### config.mk
export PLATFORM = asap7
export DESIGN_NAME = frame_rx_controller
export DESIGN_NICKNAME = d
export VERILOG_FILES = /design/src/rtl/frame_rx_controller_pkg.sv /design/src/rtl/sync_edge_detect.sv /design/src/rtl/frame_rx_controller.sv
export SDC_FILE = /design/constraint.sdc
export NUM_CORES = 1
export LEC_CHECK = 0
export BUFFER_PORTS_ARGS = -buffer_cell BUFx2_ASAP7_75t_R
export CAP_MARGIN = 15
export CORE_UTILIZATION = 65
export CORNER = BC
export CTS_BUF_LIST = BUFx4_ASAP7_75t_R BUFx8_ASAP7_75t_R
export DETAILED_ROUTE_END_ITERATION = 7
export PLACE_DENSITY = 0.87
export SYNTH_ARGS = -nofsm -noshare
export SYNTH_HDL_FRONTEND = slang
export SYNTH_SLANG_ARGS = --single-unit
### constraint.sdc
# times in ps, capacitances in fF
create_clock -name i_control_clock -period 360 [get_ports i_control_clock]
set_clock_uncertainty 20 [all_clocks]
set_input_delay 72 -clock i_control_clock [delete_from_list [all_inputs] [get_ports i_control_clock]]
set_output_delay 72 -clock i_control_clock [all_outputs]
set_load 0.5 [all_outputs]
### src/rtl/frame_rx_controller_pkg.sv
// Shared types and frame geometry for the serial frame receiver.
package frame_rx_controller_pkg;

    typedef enum logic [1:0] {
        ST_IDLE    = 2'd0,
        ST_RECEIVE = 2'd1,
        ST_HOLD    = 2'd2
    } rx_state_t;

    localparam int FRAME_BITS = 11;
    localparam int DATA_BITS  = 8;

    // Bit-counter values at which the parity and stop bits are sampled
    localparam logic [3:0] STOP_BIT_INDEX   = 4'(FRAME_BITS - 1);
    localparam logic [3:0] PARITY_BIT_INDEX = 4'(FRAME_BITS - 2);

endpackage

### src/rtl/sync_edge_detect.sv
// Multi-stage synchronizer for an asynchronous line plus a falling-edge pulse.
module sync_edge_detect #(
    parameter int SYNC_STAGES = 2
) (
    input  logic i_clk,
    input  logic i_reset,
    input  logic i_async,
    output logic o_fall
);

    logic [SYNC_STAGES-1:0] r_sync;
    logic                   r_prev;

    // Line idles high, so the chain and edge history reset to 1
    always_ff @(posedge i_clk) begin
        if (i_reset) begin
            r_sync <= '1;
            r_prev <= 1'b1;
        end else begin
            r_sync <= {r_sync[SYNC_STAGES-2:0], i_async};
            r_prev <= r_sync[SYNC_STAGES-1];
        end
    end

    assign o_fall = r_prev & ~r_sync[SYNC_STAGES-1];

endmodule

### src/rtl/frame_rx_controller.sv
// Receives 11-bit start/data/parity/stop frames sampled on serial clock falling edges.
// Optional odd-parity checking is enabled by defining FRAME_RX_PARITY_CHECK_EN.
//
// state      | meaning
// -----------+------------------------------------------------------------
// ST_IDLE    | waiting for a falling edge with data 0 (start bit)
// ST_RECEIVE | shifting data, parity and stop bits; idle-cycle timeout armed
// ST_HOLD    | frame presented on outputs until the consumer acknowledges
module frame_rx_controller
    import frame_rx_controller_pkg::*;
#(
    parameter logic [15:0] TIMEOUT_CYCLES = 16'd50000,
    parameter int          SYNC_STAGES    = 2
) (
    input  logic                 i_control_clock,
    input  logic                 i_reset,
    input  logic                 i_serial_clock,
    input  logic                 i_debounced_data,
    input  logic                 i_frame_ack,
    output logic [DATA_BITS-1:0] o_parallel_data_output,
    output logic                 o_frame_valid,
    output logic                 o_parity_error,
    output logic                 o_frame_error,
    output logic                 o_overrun,
    output logic                 o_busy
);

    logic                   w_fall;
    logic                   w_data;
    logic [SYNC_STAGES-1:0] r_data_sync;

    rx_state_t              r_state;
    rx_state_t              w_state_next;
    logic [3:0]             r_bit_cnt;
    logic [15:0]            r_timer;
    logic [DATA_BITS-1:0]   r_shift;
    logic [DATA_BITS-1:0]   r_data_out;
    logic                   r_valid;
    logic                   r_frame_err;
    logic                   r_overrun;

    logic w_start;
    logic w_shift;
    logic w_accept;
    logic w_discard;
    logic w_timer_tick;
    logic w_ack;
    logic w_drop;

    sync_edge_detect #(
        .SYNC_STAGES (SYNC_STAGES)
    ) u_sclk_edge (
        .i_clk   (i_control_clock),
        .i_reset (i_reset),
        .i_async (i_serial_clock),
        .o_fall  (w_fall)
    );

    // Same depth as the clock chain so data lines up with the detected edge
    always_ff @(posedge i_control_clock) begin
        if (i_reset) begin
            r_data_sync <= '1;
        end else begin
            r_data_sync <= {r_data_sync[SYNC_STAGES-2:0], i_debounced_data};
        end
    end

    assign w_data = r_data_sync[SYNC_STAGES-1];

    always_ff @(posedge i_control_clock) begin
        if (i_reset) begin
            r_state <= ST_IDLE;
        end else begin
            r_state <= w_state_next;
        end
    end

    always_comb begin
        w_state_next = r_state;
        w_start      = 1'b0;
        w_shift      = 1'b0;
        w_accept     = 1'b0;
        w_discard    = 1'b0;
        w_timer_tick = 1'b0;
        w_ack        = 1'b0;
        w_drop       = 1'b0;
        case (r_state)
            ST_IDLE: begin
                if (w_fall && !w_data) begin
                    w_state_next = ST_RECEIVE;
                    w_start      = 1'b1;
                end
            end
            ST_RECEIVE: begin
                // An edge always beats a coincident timeout
                if (w_fall) begin
                    if (r_bit_cnt == STOP_BIT_INDEX) begin
                        if (w_data) begin
                            w_state_next = ST_HOLD;
                            w_accept     = 1'b1;
                        end else begin
                            w_state_next = ST_IDLE;
                            w_discard    = 1'b1;
                        end
                    end else if (r_bit_cnt < PARITY_BIT_INDEX) begin
                        w_shift = 1'b1;
                    end
                end else if (r_timer <= 16'd1) begin
                    w_state_next = ST_IDLE;
                    w_discard    = 1'b1;
                end else begin
                    w_timer_tick = 1'b1;
                end
            end
            ST_HOLD: begin
                if (i_frame_ack) begin
                    w_state_next = ST_IDLE;
                    w_ack        = 1'b1;
                end else if (w_fall && !w_data) begin
                    w_drop = 1'b1;
                end
            end
            default: begin
                w_state_next = ST_IDLE;
            end
        endcase
    end

    always_ff @(posedge i_control_clock) begin
        if (i_reset) begin
            r_bit_cnt   <= '0;
            r_timer     <= '0;
            r_shift     <= '0;
            r_data_out  <= '0;
            r_valid     <= 1'b0;
            r_frame_err <= 1'b0;
            r_overrun   <= 1'b0;
        end else begin
            r_frame_err <= w_discard;

            if (w_state_next != ST_RECEIVE) begin
                r_bit_cnt <= '0;
            end else if (w_start) begin
                r_bit_cnt <= 4'd1;
            end else if (w_fall) begin
                r_bit_cnt <= r_bit_cnt + 4'd1;
            end

            // Down-counter reloaded on every edge; terminal count ends the frame
            if (w_state_next != ST_RECEIVE) begin
                r_timer <= '0;
            end else if (w_fall) begin
                r_timer <= TIMEOUT_CYCLES - 16'd1;
            end else if (w_timer_tick) begin
                r_timer <= r_timer - 16'd1;
            end

            if (w_start) begin
                r_shift <= '0;
            end else if (w_shift) begin
                r_shift <= {w_data, r_shift[DATA_BITS-1:1]};
            end

            if (w_accept) begin
                r_data_out <= r_shift;
                r_valid    <= 1'b1;
            end else if (w_ack) begin
                r_valid <= 1'b0;
            end

            if (w_ack) begin
                r_overrun <= 1'b0;
            end else if (w_drop) begin
                r_overrun <= 1'b1;
            end
        end
    end

`ifdef FRAME_RX_PARITY_CHECK_EN
    logic r_parity_bit;
    logic r_parity_err;

    always_ff @(posedge i_control_clock) begin
        if (i_reset) begin
            r_parity_bit <= 1'b0;
            r_parity_err <= 1'b0;
        end else begin
            if (w_fall && (r_state == ST_RECEIVE) && (r_bit_cnt == PARITY_BIT_INDEX)) begin
                r_parity_bit <= w_data;
            end
            if (w_accept) begin
                r_parity_err <= ~(^{r_shift, r_parity_bit});
            end
        end
    end

    assign o_parity_error = r_parity_err;
`else
    assign o_parity_error = 1'b0;
`endif

    assign o_parallel_data_output = r_data_out;
    assign o_frame_valid          = r_valid;
    assign o_frame_error          = r_frame_err;
    assign o_overrun              = r_overrun;
    assign o_busy                 = (r_state == ST_RECEIVE);

endmodule

==> results of run 1 <==
[critical path: cells and delay by family, from the launching register on]
family,cells,cell delay [ps]
buffers and inverters,3,56
and+or+nand+nor,1,24
DFF,1,46
[worst max path at each step]
stage | slack, ps | to | from
6_report | 98 | o_busy | r_state[0]
5_1_grt | 93 | o_busy | r_state[0]
4_1_cts | 100 | o_busy | r_state[0]
3_5_place_dp | 99 | r_timer[13] | r_timer[10]
3_3_place_gp | 102 | r_timer[13] | r_timer[10]
2_1_floorplan | 132 | r_timer[13] | r_timer[10]
[registers in the layout, summed over array words and instances (netlist names)]
signal,cells
u_sclk_edge.r_sync,2
o_parallel_data_output,8
r_bit_cnt,4
o_overrun,1
r_shift,8
r_data_sync,2
r_timer,16
u_sclk_edge.r_prev,1
o_frame_valid,1
r_state,2
o_frame_error,1
[power by group]
group | total, mW | leakage (nW) | switching, mW | internal, mW
Sequential | 0.193 | 7.44 | 0.000946 | 0.192
Clock | 0.106 | 0.560 | 0.0676 | 0.0385
Combinational | 0.00880 | 13.3 | 0.00563 | 0.00316
Total | 0.308 | 21.3 | 0.0742 | 0.234
[kinds of logic (layout without fill, tap and decap cells)]
kind of cell	Yosys count	in the layout	share of synthesized area, %
buffers and inverters	44	57	8.497
flip-flops	46	46	44.17
XOR/XNOR	9	9	4.753
AND/OR/NAND/NOR	85	85	26.55
AO/OA/AOI/OAI	42	42	15.89
other	1	1	0.1440
[metrics by stage]
step / util [%] / setup slack, ps / area [um2] / total power [mW]
after floorplan: - / 131.9 / 30.37 / 0.2086
after global placement: 69.37 / 102.5 / 31.86 / 0.2094
after detailed placement: 69.37 / 99.38 / 31.86 / 0.2095
after CTS: 71.02 / 100.1 / 32.62 / 0.3078
after global routing: 71.02 / 92.65 / 32.62 / 0.3134
final: 71.02 / 97.74 / 32.62 / 0.3078
[cell usage after synthesis (all sizes together) (6+ instances only)]
cell / n
DFFHQN: 46
INV: 33
NAND2: 24
OA211: 19
AND4: 14
AND3: 13
AND2: 11
BUF: 11
OA21: 9
XNOR2: 8
OR3: 6
[routing by layer]
metal  global-route usage (%)  vias up
M7                          0        -
M4                      2.662       13
M5                      1.842        0
M3                      15.02       89
M2                      16.29     1065
M6                          0        0
M1                          -      797
[final cells by class]
cell class	count	area (um2)	area share, %
Sequential cell	46	13.41	41.13
Inverter	33	1.443	4.426
Clock inverter	3	0.2479	0.7599
Multi-Input combinational cell	136	14.33	43.94
Clock buffer	5	0.5103	1.565
Tie cell	1	0.04374	0.1341
Tap cell	50	1.458	4.470
Timing Repair Buffer	16	1.166	3.576
==> flow_summary_export.csv, run 1 <==
group,metric,value,unit
layout,final_common_cell,"DFFHQNx1",
logic_synthesis,synth_area_leader_cell,"DFFHQNx1",
sta,whs,9.515,ps
clock_network,cts_root_buf,"BUFx4",
clock_network,postCtsSetupBuffers,0,
placement,post-place-cells,282,
layout,nNetsFinal,244,
floorplan,rows,25,
critical_path,rr_startpoint,"r_timer[10]",
clock_network,clk_path_buf_depth,2,
worst_hold_path,min_from,"r_data_sync[0]",
placement,gp_congestion,0.4911,
power,power_leakage,21.34,nW
sta,max_slew_margin,60.77,%
clock_network,cts_buffers,5,
critical_path,worst_ep_arrival_time,170,ps
critical_path,critPathMaxStageDelay,46,ps
critical_path,cpMostUsedCell,"INVx1",
logic_synthesis,synth_area_leaders,"DFFHQNx1 44%, OA211x2 7.3%, NAND2x1 6.9%, INVx1 4.8%, AND4x1 4.4%",
route,routed.top_layer,"M5",
power,max-vdd-ir-drop,2417,uV
worst_hold_path,hold_depth,1,
clock_network,cts_num_sinks,46,
sta,hold_violations,0,
logic_synthesis,synth_flop_cell,"DFFHQNx1",
worst_hold_path,holdPathEnd,"r_data_sync[1]",
route,postRouteAntennaNets,0,
layout,area_growth,7.394,%
clock_network,holdBufCountCts,0,
route,drt_wl_total,449,um
critical_path,cp_max_fo,6,
floorplan,dieWidth,8.835,um
grt,grt_max_degree,20,
layout,n_antenna_cell,0,
sta,max_freq,3.813,GHz
critical_path,path_cells,"INVx1, NAND2x1, INVx1, BUFx2",
sta,worst_slew_pin_slew,125.5,ps
sta,fin_setup_tns,0,ps
clock_network,htreeDepth,2,
status,status,"finished clean",
logic_synthesis,syn_nets,232,
floorplan,fp.coreArea,45.93,um2
placement,port_buffers,16,
logic_synthesis,synth_top_area_share,44.17,%
grt,grt-ovfl-total,0,
grt,grt_pass1_wl,751,um
logic_synthesis,syn-cell-area,30.37,um2
grt,grt_use_total,7.401,%
logic_synthesis,ys_ff_latch,46,
route,wl_m3,227,um
critical_path,ff2ff_path_depth,5,
logic_synthesis,ys_async_sr_fraction,0,%
logic_synthesis,ys_warn_count,1,
sta,period_minus_slack,262.3,ps
route,num_vias,1964,
critical_path,crit_path_end_kind,"output pin",
sta,post-route-period-util,72.85,%
logic_synthesis,syn_avg_cell_area,0.1338,um2
sta,setup_viol,0,
floorplan,dieArea,78.06,um2
route,routedWlPerCell,1.548,um
sta,report.final.slew_viol_count,0,
route,drt_first_pass_iters,3,
layout,drive_gt1_share,32.08,%
layout,fillerInstances,229,
logic_synthesis,synth_cells,227,
worst_hold_path,min_path_type,"reg -> reg",
critical_path,crit_slowest_cell,"DFFHQNx1",
floorplan,ioPinCount,18,
clock_network,cts_tree,"built",
clock_network,clkLatencyLatePin,43,ps
route,via_per_inst,6.772,
logic_synthesis,synth_cell_types,31,
route,drc,0,
critical_path,critPathKind,"reg -> out",
logic_synthesis,synth.yosys.seq_area_share,44.17,%
grt,grt_pass1_vias,1767,
clock_network,clkTransAtPathRegs,21,ps
critical_path,timing.rr.end,"r_timer[7]",
sta,rsz0062_at_grt,"false",
run,maxCapViolCount,0,
floorplan,die_y,8.835,um
critical_path,rrSetupSlack,103,ps
floorplan,start_util,66.13,%
placement,dp_hpwl,324.2,um
layout,fin_cells,290,
clock_network,post_cts_resized,0,
critical_path,worstPathRequired,268,ps
power,p_per_area,9438,mW/mm2
route,wl_m4,33,um
route,wl_m2,180,um
route,drtIter0Drc,42,
layout,final_cell_mix,"46 x DFFHQNx1, 33 x INVx1, 24 x NAND2x1",
critical_path,startpoint_type,"flop",
Power figures use the tool's default switching activity.
==> run 2, diff against run 1 <==
- CORE_UTILIZATION: 65 -> 61
- PLACE_DENSITY: 0.87 -> 0.83
- clock period: 360 -> 250 ps (I/O delays scaled with it)
==> run 2 against run 1 <==
Net effect: routed wire length is 2.0% higher; worst setup slack worse by 88 ps; first-iteration DRC count increased by 38%; core utilization is 0.62 points lower; critical path type unchanged; largest power group unchanged; highest routed layer unchanged.
==> flow_summary_export.csv, run 2 (same netlist as run 1, synthesis figures left out) <==
group,metric,value,unit
status,status,"finished clean",
clock_network,post_cts_resized,0,
grt,grt_pass1_vias,1816,
clock_network,postCtsSetupBuffers,0,
run,maxCapViolCount,0,
clock_network,clkLatencyLatePin,43,ps
sta,setup_viol,0,
layout,regMostFlops,"r_timer",
floorplan,rows,25,
power,power_leakage,22.05,nW
clock_network,holdBufCountCts,4,
placement,port_buffers,16,
critical_path,cpMostUsedCell,"INVx1",
floorplan,dieArea,81.99,um2
critical_path,worst_ep_arrival_time,170,ps
layout,n_antenna_cell,0,
critical_path,rrSetupSlack,23,ps
sta,report.final.slew_viol_count,0,
layout,drive_gt1_share,34.54,%
clock_network,clkTransAtPathRegs,20,ps
clock_network,cts_buffers,5,
sta,rsz0062_at_grt,"false",
critical_path,critPathCapture,"o_busy",
route,via_per_inst,6.736,
clock_network,cts_tree,"built",
power,max-vdd-ir-drop,4914,uV
worst_hold_path,min_from,"i_reset",
layout,area_growth,9.842,%
sta,fin_setup_tns,0,ps
critical_path,crit_start,"r_state[0]",
layout,fillerInstances,278,
floorplan,ioPinCount,18,
layout,final_common_cell,"DFFHQNx1",
layout,fin_area,33.36,um2
critical_path,crit_cells,4,
route,drt_first_pass_iters,3,
critical_path,path_cells,"INVx1, NAND2x1, INVx1, BUFx2",
floorplan,fp.coreArea,47.39,um2
power,p_per_area,13400,mW/mm2
floorplan,die_y,9.055,um
layout,final_core_util,70.40,%
sta,hold_violations,0,
grt,grt_use_total,7.597,%
critical_path,critical_path.top_delay_family,"buffers and inverters",
sta,period_minus_slack,240.2,ps
route,drc,0,
critical_path,crit_slowest_cell,"DFFHQNx1",
grt,grt_max_degree,19,
clock_network,clk_path_buf_depth,2,
critical_path,timing.rr.end,"r_timer[0]",
critical_path,worstPathRequired,180,ps
clock_network,htreeDepth,2,
placement,dp_hpwl,336.6,um
placement,gp_congestion,0.5195,
route,num_vias,2014,
clock_network,cts_root_buf,"BUFx4",
worst_hold_path,min_path_type,"in -> reg",
grt,grt_pass1_wl,782,um
route,postRouteAntennaNets,0,
critical_path,startpoint_type,"flop",
placement,dp_slack,24.10,ps
route,routedWlPerCell,1.532,um
sta,worst_slew_pin_slew,122.0,ps
layout,largest_reg_flops,16,
floorplan,dieWidth,9.055,um
critical_path,critPathKind,"reg -> out",
critical_path,critPathMaxStageDelay,46,ps
critical_path,cp_max_fo,6,
sta,finalWorstSetupSlack,9.780,ps
route,drtIter0Drc,58,
route,drt_wl_total,458,um
critical_path,crit_path_end_kind,"output pin",
grt,grt-ovfl-total,0,
sta,max_slew_margin,61.87,%
sta,post-route-period-util,96.09,%
critical_path,critPathBufInv,3,
critical_path,ff2ff_path_depth,6,
clock_network,cts_num_sinks,46,
sta,whs,8.918,ps
critical_path,rr_startpoint,"r_timer[10]",
layout,final_cell_mix,"46 x DFFHQNx1, 33 x INVx1, 24 x NAND2x1",
layout,nNetsFinal,253,
floorplan,start_util,64.09,%
sta,max_freq,4.163,GHz
placement,postPlaceCellArea,32.29,um2
[run 2: final cells by class]
class                   instances  area, um2  share of cell area, %
well taps                      50      1.458                  4.371
multi-input cells             136      14.33                  42.96
repair buffers                 25      1.895                  5.682
clock buffers                   6     0.6124                  1.836
inverters                      33      1.443                  4.327
flip-flops and latches         46      13.41                  40.21
tie cells                       1    0.04374                 0.1311
clock inverters                 2     0.1604                 0.4808
[run 2: worst min path at each step]
stage | to | depth (start not counted)
3_5_place_dp | r_data_sync[1] | 1
4_1_cts | o_frame_valid | 3
2_1_floorplan | r_data_sync[1] | 1
6_report | o_frame_valid | 3
5_1_grt | o_frame_valid | 3
3_3_place_gp | r_data_sync[1] | 1
[run 2: worst register-to-register path: cells and delay by family (launching register included)]
kind | cells | stage delay, ps
and+or+nand+nor | 3 | 84
DFF | 1 | 50
AOI/OAI and AO/OA | 2 | 49
buffers and inverters | 1 | 25
[run 2: power breakdown]
| group | switching, mW | total [mW] | internal, mW |
|---|---|---|---|
| Clock | 0.0913 | 0.154 | 0.0623 |
| Combinational | 0.00872 | 0.0154 | 0.00662 |
| Sequential | 0.00139 | 0.278 | 0.277 |
| Total | 0.101 | 0.447 | 0.346 |
[run 2: per-layer routing]
metal / routed length (um) / GRT usage [%] / vias up / share of wire [%]
M1: - / - / 815 / -
M2: 181 / 17.35 / 1091 / 40
M3: 223 / 14.84 / 92 / 49
M4: 41 / 2.378 / 16 / 9.0
M5: 12 / 2.381 / 0 / 2.6
M6: 0 / 0 / 0 / 0
M7: 0 / 0 / - / 0
[run 2: through the flow]
step                      cells  total power [mW]
after floorplan             227            0.3004
after global placement      287            0.3030
after detailed placement    287            0.3032
after CTS                   299            0.4475
after global routing        299            0.4577
final                       299            0.4470
==> run 3, diff against run 2 <==
- CTS_BUF_LIST: BUFx4_ASAP7_75t_R BUFx8_ASAP7_75t_R -> BUFx8_ASAP7_75t_R
- PLACE_DENSITY: 0.83 -> 0.82
- REMOVE_ABC_BUFFERS: default -> 1
- SYNTH_HIERARCHICAL: default -> 1
- SYNTH_MINIMUM_KEEP_SIZE: default -> 0
==> run 3 against run 2 <==
Net effect: flip-flop and latch count is the same; cell count grew 2.3%; clock-buffer cell count is the same; critical path depth shrank 1; power grew 11%; clock power grew 31%; synthesized area grew 3.4%; register-to-register slack gained 9.6 ps; cell area grew 4.4%; core utilization shrank 0.82 points; via count shrank 0.40%; first-iteration DRC count grew 1.7%; highest routed layer unchanged.
==> flow_summary_export.csv, run 3 <==
group,metric,value,unit
status,status,"finished clean",
sta,rsz0062_at_grt,"false",
sta,max_freq,4.475,GHz
critical_path,timing.rr.end,"r_timer[1]",
placement,gp_congestion,0.5153,
clock_network,post_cts_resized,0,
clock_network,holdBufCountCts,0,
route,routedWlPerCell,1.546,um
floorplan,die_y,9.173,um
floorplan,rows,26,
grt,m2_usage,16.68,%
route,drtIter0Drc,59,
logic_synthesis,syn_avg_cell_area,0.1336,um2
floorplan,fp.coreArea,50.04,um2
logic_synthesis,syn-cell-area,31.39,um2
route,drt_first_pass_iters,2,
grt,use_m4,2.538,%
power,p_total,0.4956,mW
logic_synthesis,synth_cells,235,
worst_hold_path,min_path_type,"in -> reg",
critical_path,crit_path_end_kind,"output pin",
clock_network,cts_tree,"built",
critical_path,startpoint_type,"flop",
clock_network,cts_buffers,5,
logic_synthesis,synth_most_common_cell,"DFFHQNx1",
logic_synthesis,ys_ff_latch,46,
critical_path,critPathMaxStageDelay,53,ps
layout,fin_area,34.82,um2
layout,fillerInstances,268,
grt,grt_pass1_vias,1870,
sta,worst_slew_pin_slew,51.96,ps
power,max-vdd-ir-drop,3678,uV
logic_synthesis,synth_cell_types,33,
route,postRouteAntennaNets,0,
clock_network,postCtsSetupBuffers,0,
critical_path,cp_max_fo,7,
critical_path,ff2ff_path_depth,6,
critical_path,rr_startpoint,"r_timer[4]",
layout,final_core_util,69.58,%
placement,dp_hpwl,334.4,um
sta,hold_violations,0,
grt,grt-ovfl-total,0,
sta,max_slew_margin,83.76,%
worst_hold_path,min_from,"i_debounced_data",
floorplan,dieWidth,9.173,um
layout,final_common_cell,"DFFHQNx1",
logic_synthesis,synth_area_leaders,"DFFHQNx1 43%, NAND2x1 7.8%, OA211x2 7.4%, OA21x2 5.2%, XNOR2x2 5.1%",
grt,grtUsagem3,14.28,%
logic_synthesis,ys_warn_count,33,
critical_path,worst_ep_arrival_time,153,ps
grt,grt_max_degree,17,
logic_synthesis,synth_flop_cell,"DFFHQNx1",
layout,largest_reg_flops,16,
sta,report.final.slew_viol_count,0,
critical_path,critPathKind,"reg -> out",
power,power_leakage,23.86,nW
floorplan,ioPinCount,18,
clock_network,cts_num_sinks,46,
worst_hold_path,hold_depth,2,
layout,drive_gt1_share,39.76,%
placement,postPlaceCellArea,33.69,um2
critical_path,crit_slowest_cell,"DFFHQNx1",
worst_hold_path,holdPathEnd,"r_data_sync[0]",
grt,grt_use_total,7.347,%
layout,register_area,13.41,um2
layout,regMostFlops,"r_timer",
route,drt_wl_total,473,um
route,via_per_inst,6.556,
logic_synthesis,synth_area_leader_cell,"DFFHQNx1",
layout,nNetsFinal,259,
logic_synthesis,synth_top_area_share,42.73,%
run,maxCapViolCount,0,
route,drc,0,
critical_path,rrSetupSlack,32,ps
logic_synthesis,ys_async_sr_fraction,0,%
logic_synthesis,synth.yosys.seq_area_share,42.73,%
clock_network,cts_root_buf,"BUFx8",
placement,port_buffers,16,
logic_synthesis,yosys-top-cells-count,"46 x DFFHQNx1, 29 x INVx1, 28 x NAND2x1",
floorplan,start_util,62.73,%
sta,setup_viol,0,
layout,final_cell_mix,"46 x DFFHQNx1, 29 x INVx1, 28 x NAND2x1",
layout,area_growth,10.91,%
route,num_vias,2006,
layout,n_antenna_cell,0,
clock_network,clkLatencyLatePin,37,ps
critical_path,path_cells,"INVx2, AND2x2, BUFx2",
clock_network,clk_path_buf_depth,2,
sta,post-route-period-util,89.39,%
clock_network,htreeDepth,2,
layout,multi_input_comb_area,15.53,um2
critical_path,worstPathRequired,180,ps
power,p_per_area,14240,mW/mm2
floorplan,dieArea,84.14,um2
grt,grt.busiest_layer,"M2",
sta,fin_setup_tns,0,ps
clock_network,clkTransAtPathRegs,13,ps
sta,period_minus_slack,223.5,ps
grt,grt_pass1_wl,812,um
[run 3: changes by cell type after synthesis, moves of 3 or more]
cell and delta:
BUFx2 -4, OR4x1 -4, INVx2 +4, OAI21x1 +3, AND4x1 -6, INVx1 -4
NAND2x1 +4, BUFx3 +4, OA21x2 +7
[run 3: critical path, delay by kind of cell, from the launching register on]
family,cells,cell delay [ps]
buffers and inverters,2,35
DFF,1,53
and+or+nand+nor,1,27
[run 3: how the worst max path moves through the flow]
stage                                      from         end  slack, ps  cells after the start
after floorplan           u_sclk_edge/r_sync[1]  r_timer[9]         18                      6
after global placement               r_timer[4]  r_timer[9]         32                      5
after detailed placement             r_timer[4]  r_timer[9]         31                      5
after CTS                            r_state[0]      o_busy         28                      3
after global routing                 r_state[0]      o_busy         22                      3
final                                r_state[0]      o_busy         27                      3
[run 3: area by class of cell]
cell class / instances / share of cell area (%)
multi-input combinational: 145 / 44.60
sequential: 46 / 38.53
timing repair buffer: 22 / 4.858
tap: 52 / 4.355
inverter: 33 / 4.313
clock buffer: 6 / 3.015
clock inverter: 1 / 0.2094
tie: 1 / 0.1256
[run 3: through the flow]
stage | setup slack [ps] | cells | hold slack, ps
finish | 26.52 | 306 | 6.269
global route | 22.48 | 306 | 5.501
CTS | 27.64 | 306 | 5.995
detailed placement | 30.74 | 299 | 10.64
global placement | 32.35 | 299 | 10.75
floorplan | 18.08 | 225 | 10.27
[run 3: logic make-up after synthesis]
logic type	synth area share (%)
xor+xnor	5.109
other cells	0.1393
simple gates	26.15
flops	42.73
buf+inv	7.664
compound gates	18.21
[run 3: metal layers]
layer	wire [um]	share of wire, %
M7	0	0
M6	0	0
M5	8	1.7
M4	37	7.8
M3	232	49
M2	195	41
[run 3: where the power goes]
group | total [mW] | internal, mW | leakage, nW | switching, mW
Combinational | 0.0147 | 0.00582 | 15.5 | 0.00885
Sequential | 0.280 | 0.279 | 7.44 | 0.000899
Clock | 0.201 | 0.111 | 0.962 | 0.0905
Total | 0.496 | 0.395 | 23.9 | 0.100
